### config.mk
export PLATFORM = asap7
export DESIGN_NAME = regfile_wb_arbiter
export DESIGN_NICKNAME = d
export VERILOG_FILES = /design/src/rtl/regfile_wb_arbiter.sv
export SDC_FILE = /design/constraint.sdc
export NUM_CORES = 1
export LEC_CHECK = 0
export BUFFER_PORTS_ARGS = -buffer_cell BUFx4_ASAP7_75t_R
export CORE_UTILIZATION = 35
export CORNER = WC
export CTS_BUF_LIST = BUFx2_ASAP7_75t_R BUFx4_ASAP7_75t_R BUFx8_ASAP7_75t_R
export DETAILED_ROUTE_END_ITERATION = 10
export GPL_TIMING_DRIVEN = 0
export PLACE_DENSITY = 0.59
export SLEW_MARGIN = 20
export SYNTH_ARGS = -nofsm -noshare
export SYNTH_HDL_FRONTEND = slang
export SYNTH_SLANG_ARGS = --single-unit
### constraint.sdc
# times in ps, capacitances in fF
create_clock -name clk -period 485 [get_ports clk]
set_input_delay 145.5 -clock clk [delete_from_list [all_inputs] [get_ports clk]]
set_output_delay 145.5 -clock clk [all_outputs]
set_load 5 [all_outputs]
### src/rtl/regfile_wb_arbiter.sv
`default_nettype none
// ============================================================================
// Module   : regfile_wb_arbiter
// Purpose  : Round-robin arbiter for the register file write port, with a
//            destination-register scoreboard for RAW/WAW stalls.
// Revision : 1.0 - initial release
// ============================================================================
module regfile_wb_arbiter #(
  parameter int NREG = 8,
  parameter int AW   = 3,
  parameter int DW   = 16
) (
  input  logic            clk,
  input  logic            rst,
  input  logic            req0_valid,
  input  logic [AW-1:0]   req0_addr,
  input  logic [DW-1:0]   req0_data,
  output logic            req0_ready,
  input  logic            req1_valid,
  input  logic [AW-1:0]   req1_addr,
  input  logic [DW-1:0]   req1_data,
  output logic            req1_ready,
  input  logic            rsv_en,
  input  logic [AW-1:0]   rsv_addr,
  output logic            rsv_ready,
  input  logic [AW-1:0]   AddrS,
  input  logic [AW-1:0]   AddrT,
  output logic            busy_s,
  output logic            busy_t,
  output logic [NREG-1:0] busy,
  output logic            WrRegEn,
  output logic [AW-1:0]   WrSel,
  output logic [DW-1:0]   DataIn
);

  logic            r_rrPtr;
  logic            r_wrRegEn;
  logic [AW-1:0]   r_wrSel;
  logic [DW-1:0]   r_dataIn;
  logic [NREG-1:0] r_busy;

  logic            w_grant0;
  logic            w_grant1;
  logic [NREG-1:0] w_setMask;
  logic [NREG-1:0] w_clrMask;
  logic [NREG-1:0] w_busyNext;

  // rr_ptr only matters when both requesters contend.
  assign w_grant0 = req0_valid & (~req1_valid | ~r_rrPtr);
  assign w_grant1 = req1_valid & (~req0_valid |  r_rrPtr);

  assign req0_ready = w_grant0;
  assign req1_ready = w_grant1;
  assign rsv_ready  = ~r_busy[rsv_addr];

  // Clear lands on the same edge the register file commits; set wins on a tie.
  always_comb begin
    w_setMask  = '0;
    w_clrMask  = '0;
    if (rsv_en && rsv_ready) w_setMask = NREG'(1) << rsv_addr;
    if (r_wrRegEn)           w_clrMask = NREG'(1) << r_wrSel;
    w_busyNext = (r_busy & ~w_clrMask) | w_setMask;
  end

  always_ff @(posedge clk or posedge rst) begin
    if (rst) begin
      r_rrPtr   <= 1'b0;
      r_wrRegEn <= 1'b0;
      r_wrSel   <= '0;
      r_dataIn  <= '0;
      r_busy    <= '0;
    end else begin
      r_wrRegEn <= w_grant0 | w_grant1;
      r_busy    <= w_busyNext;
      if (w_grant0) begin
        r_rrPtr  <= 1'b1;
        r_wrSel  <= req0_addr;
        r_dataIn <= req0_data;
      end else if (w_grant1) begin
        r_rrPtr  <= 1'b0;
        r_wrSel  <= req1_addr;
        r_dataIn <= req1_data;
      end
    end
  end

  assign WrRegEn = r_wrRegEn;
  assign WrSel   = r_wrSel;
  assign DataIn  = r_dataIn;
  assign busy    = r_busy;
  assign busy_s  = r_busy[AddrS];
  assign busy_t  = r_busy[AddrT];

endmodule
`default_nettype wire

**Yosys cells after proc, flatten, opt, wreduce, memory -nomap -nowiden**

Cells that the tools add are included.

- Order comparisons: 3
- Shifts and indexed selects: 2
- Mux-type cells: 14
- Bitwise gates (word level): 12
- Reductions and logical operators: 2

Operators with widths:

| operator | count |
|---|---|
| 16-bit two-way mux | 2 |
| 8-bit two-way mux | 2 |
| 1-bit by 3-bit << shifter with 8-bit output (first input constant) | 2 |
| 3-bit by 4-bit less-than comparator with 1-bit output (second input constant) | 3 |
| 1-bit binary-select mux with 3-bit select | 3 |
| 8-bit AND | 1 |
| 8-bit NOT | 1 |
| 8-bit bitwise OR | 1 |
| 3-bit two-way mux | 2 |
| 1-bit two-way mux | 5 |
| 1-bit NOT | 4 |
| 1-bit bitwise OR | 3 |
| 1-bit AND | 2 |
| 2-bit nonzero test | 1 |
| 1-bit logical AND | 1 |

- Bits in registers: 29
- Input port bits: 52
- Output and inout bits: 33
- Word-level logic and storage cells: 38

**Depth between registers and ports, before layout**

- Depth after elaboration: 6
- Gate-level depth with buffers: 6
- Mapped depth without buffers: 4

**Worst setup path before layout**

Ideal clock, no wire load.

- Path kind: input to output
- From: input port AddrS[1]
- To: output port busy_s
- Arrival time: 341.7 ps
- Required time: 339.5 ps
- Setup slack: -2.2 ps
- Cell stages on the path: 5
- Path buffers: 1
- Cell sequence: BUFx2 NAND2x1 OA211x2 OR3x1 AND2x2

- Word-level cells in the longest chain between the ends: 2

RTL lines:

| element | line | RTL |
|---|---|---|
| from (decl) | 26 | `input logic [AW-1:0] AddrS,` |
| 1-bit binary-select mux with 3-bit select | 91 | `assign busy_s = r_busy[AddrS];` |
| 1-bit two-way mux (implied by the code) | 91 |  |
| to (decl) | 28 | `output logic busy_s,` |

Every way passes these cells. The select of a mux whose other input is x is not followed.

**Worst setup path in the final report**

- From: register r_busy[6], in the netlist busy[6]
- To: output port rsv_ready

- Word-level cells in the longest chain between the ends: 3

RTL lines:

| element | line | RTL |
|---|---|---|
| from (decl) | 40 | `logic [NREG-1:0] r_busy;` |
| from (signal assigned) | 74 | `r_busy <= w_busyNext;` |
| 1-bit binary-select mux with 3-bit select | 54 | `assign rsv_ready = ~r_busy[rsv_addr];` |
| 1-bit two-way mux (implied by the code) | 54 |  |
| 1-bit NOT | 54 |  |
| to (decl) | 25 | `output logic rsv_ready,` |

Every way passes these cells. The select of a mux whose other input is x is not followed.

==> summary.md <==
| Metric | Value |
|---|---|
| Rel. slew slack | between 60% and 70% |
| ANT cells | 0 |
| Worst hold slack | approximately 85 ps |
| Clock buffer depth | 2 |
| Clk slew on worst S/H paths | 47 ps |
| Setup Viol. Count Final | 3 |
| P per Cell Area | a little over 5000 nW/um2 |
| M2 wire length | 272 um |
| Grt ovf | 0 |
| Share of cells above drive strength 1 | 44.0% |
| Worst EP arrival | just under 400 ps |
| Num rows | 33 |
| Nets | 410 |
| Final worst slack | -53.2 ps |
| Final Hold Viols | 0 |
| Max VDD drop | ~1.2 mV |
| Post-synth top area share | between 30 and 40% |
| Chip Width | about 11 um |
| Critical Path End Type | output port |
| Die area | roughly 130 um2 |
| Max cap viols | 0 |
| Max Fclk | about 1.9 GHz |
| CP startpoint kind | register |
| DRT Pass-1 Iters | 2 |
| Number of remaining DRC errors | 0 |
| Seq pwr share | a little under a third |
| Slew at the pin with the worst max-slew slack | between 100 and 150 ps |
| P_int | approximately 130 uW |
| Synth warn | 1 |
| Hpwl dp | around 580 um |
| Routed len/inst | 1.76 um |
| Sw Pwr | about 86 uW |
| Ys async rst share | between 90% and 100% |
| DRT Wirelength | approximately 750 um |
| H-Tree Depth | 2 |
| CTS tree | done |
| Routed M4 length | about 80 um |
| Clk pwr share | around 17% |
| Comb power frac | a little over half |
| Ports | 85 |
| M3 wire length | between 300 and 400 um |
| Clock Latency Late Sink | 75 ps |
| Post-synth top area cell | DFFASRHQNx1 |
| Worst hold-check path type | input pin to register |
| Initial Util | 36.3% |
| Cell area after synthesis | just under 30 um2 |
| TritonCTS Sinks | 29 |
| Top FF cell, synth | DFFASRHQNx1 |
| First-pass GRT wire length | 1200 um |
| Gpl congestion | ~0.53 |
| Avg Vias per Cell | around 6.2 |
| RSZ-0062 raised after global routing | yes |
| Critical Path RT | ~340 ps |
| Seq/Total Area, Yosys | between 30% and 40% |
| Max-slew violation count | 0 |
| Dpl ws | -43.3 ps |
| Status | finished, violations left |
| Vias in the first global route | approximately 2600 |
| Mapped Cells | between 200 and 250 |
| Crit path kind | register to output port |
| Mean Syn Cell Area | ~0.13 um2 |
| Crit share post-route | 111% |
| Failing checks | setup timing |
| Port buffer count | 78 |
| CTS Hold Bufs | 0 |
| CTS Root Cell | BUFx2 |
| 1st-iter DRT viols | approximately 70 |
| Switching part of the total | 39.0% |
| Area delta synth->final | 44.6% |
| Final setup skew | ~7 ps |
| Core Region | between 80 and 90 um2 |
| Synthesized flop and latch total | 29 |
| Total GRT Usage | under 10% |
| Num CTS Buffers | 5 |
| Pin count of the biggest net entering global routing | 16 |
| Reg2reg setup slack | ~140 ps |
| Vias | around 2600 |
| Die Y-Extent | between 10 and 15 um |
| Top cells by area, synth | DFFASRHQNx1 (37%), AO21x1 (12%), AO32x1 (7.5%) |
| Worst Path Max Fanout | 5 |
| Distinct cells, synth | 29 |
| Minimum clock period | about 540 ps |
| Leak | roughly 450 nW |
| Final ANT Viol Nets | 0 |
[layer usage]
layer	vias to the layer above	track usage [%]	share of wire [%]
M1	1025	-	-
M2	1373	15.3	36
M3	171	14.7	47
M4	46	4.29	11
M5	0	2.63	5.2
M6	0	0	0
M7	-	0	0
[timing repair]
action                                  CTS  global route
setup buffers                             6             6
pin swaps                                11            15
resized for setup                         9             3
endpoints found under the setup margin    5             5
[area by class of cell]
| type | instances | area (um2) |
|---|---|---|
| fillers | 483 | 38.6 |
| multi-input cells | 148 | 15.0 |
| flip-flops and latches | 29 | 11.0 |
| repair buffers | 91 | 9.21 |
| plain buffers | 17 | 2.03 |
| well taps | 66 | 1.92 |
| inverters | 37 | 1.66 |
| tie cells | 29 | 1.27 |
| clock buffers | 7 | 0.612 |
| clock inverters | 1 | 0.0729 |
[critical path: stages (launching register included)]
cell and delay, ps:
DFFASRHQNx1 127, AND2x2 49, AO31x2 33, AO21x2 41
OR2x2 38, BUFx6f 30
[logic make-up (layout without fill, tap and decap cells)]
group / count (synthesis) / count (layout) / synth area share, %
simple gates: 61 / 61 / 18.7
other cells: 1 / 29 / 0.148
flops: 29 / 29 / 37.2
compound gates: 87 / 87 / 31.6
buf+inv: 55 / 153 / 12.4
[cells in the mapped netlist (3+ instances only)]
| master | number |
|---|---|
| OA211x2 | 8 |
| INVx1 | 36 |
| AND2x2 | 12 |
| AOI21x1 | 6 |
| BUFx3 | 3 |
| OR3x1 | 4 |
| AO21x2 | 6 |
| AND3x1 | 6 |
| AO32x1 | 19 |
| NOR2x1 | 21 |
| DFFASRHQNx1 | 29 |
| NAND2x1 | 9 |
| AO21x1 | 40 |
| BUFx2 | 9 |
| BUFx6f | 4 |
| AND4x2 | 3 |
[registers in the layout, indices dropped and copies added, names as in the netlist]
signal / cells
r_rrPtr: 1
busy: 8
DataIn: 16
WrSel: 3
WrRegEn: 1
[power groups by stage]
stage | Clock, mW | Combinational (mW) | Sequential [mW]
global route | 0.0388 | 0.120 | 0.0703
global placement | 0 | 0.107 | 0.0721
CTS | 0.0370 | 0.112 | 0.0700
detailed placement | 0 | 0.107 | 0.0721
finish | 0.0364 | 0.115 | 0.0694
floorplan | 0 | 0.0734 | 0.0700
[final timing paths]
check / start / end / cells after the start
max: busy[6] / rsv_ready / 5
max reg2reg: busy[7] / busy[7] / 5
min in group asynchronous: rst / DataIn[2] / 2
min: req1_valid / r_rrPtr / 2
max in group asynchronous: rst / WrSel[2] / 3
min reg2reg: busy[5] / busy[5] / 2
[layout by cell type, fill, tap and decap left out, types with 3 or more instances in the layout]
master	synthesis	routed
AND2x2	12	10
AND2x4	1	3
AND3x1	6	6
AND4x2	3	3
AO21x1	40	40
AO21x2	6	6
AO32x1	19	19
AOI21x1	6	6
BUFx2	9	25
BUFx3	3	3
BUFx4	0	74
BUFx6f	4	9
DFFASRHQNx1	29	29
INVx1	36	34
INVx2	1	3
NAND2x1	9	9
NOR2x1	21	21
OA211x2	8	8
OR3x1	4	4
TIEHIx1	1	29
[through the flow]
stage | instances | util [%] | power [mW] | TNS [ps] | instance area [um2]
2_1_floorplan | 261 | - | 0.143 | 0 | 30.9
6_report | 425 | 52.6 | 0.221 | -125 | 42.7
4_1_cts | 420 | 52.0 | 0.219 | -152 | 42.3
5_1_grt | 425 | 52.6 | 0.229 | -166 | 42.7
3_3_place_gp | 405 | 50.2 | 0.179 | -117 | 40.8
3_5_place_dp | 406 | 50.4 | 0.179 | -117 | 41.0
Note: power is estimated with default switching activity, not from simulation.
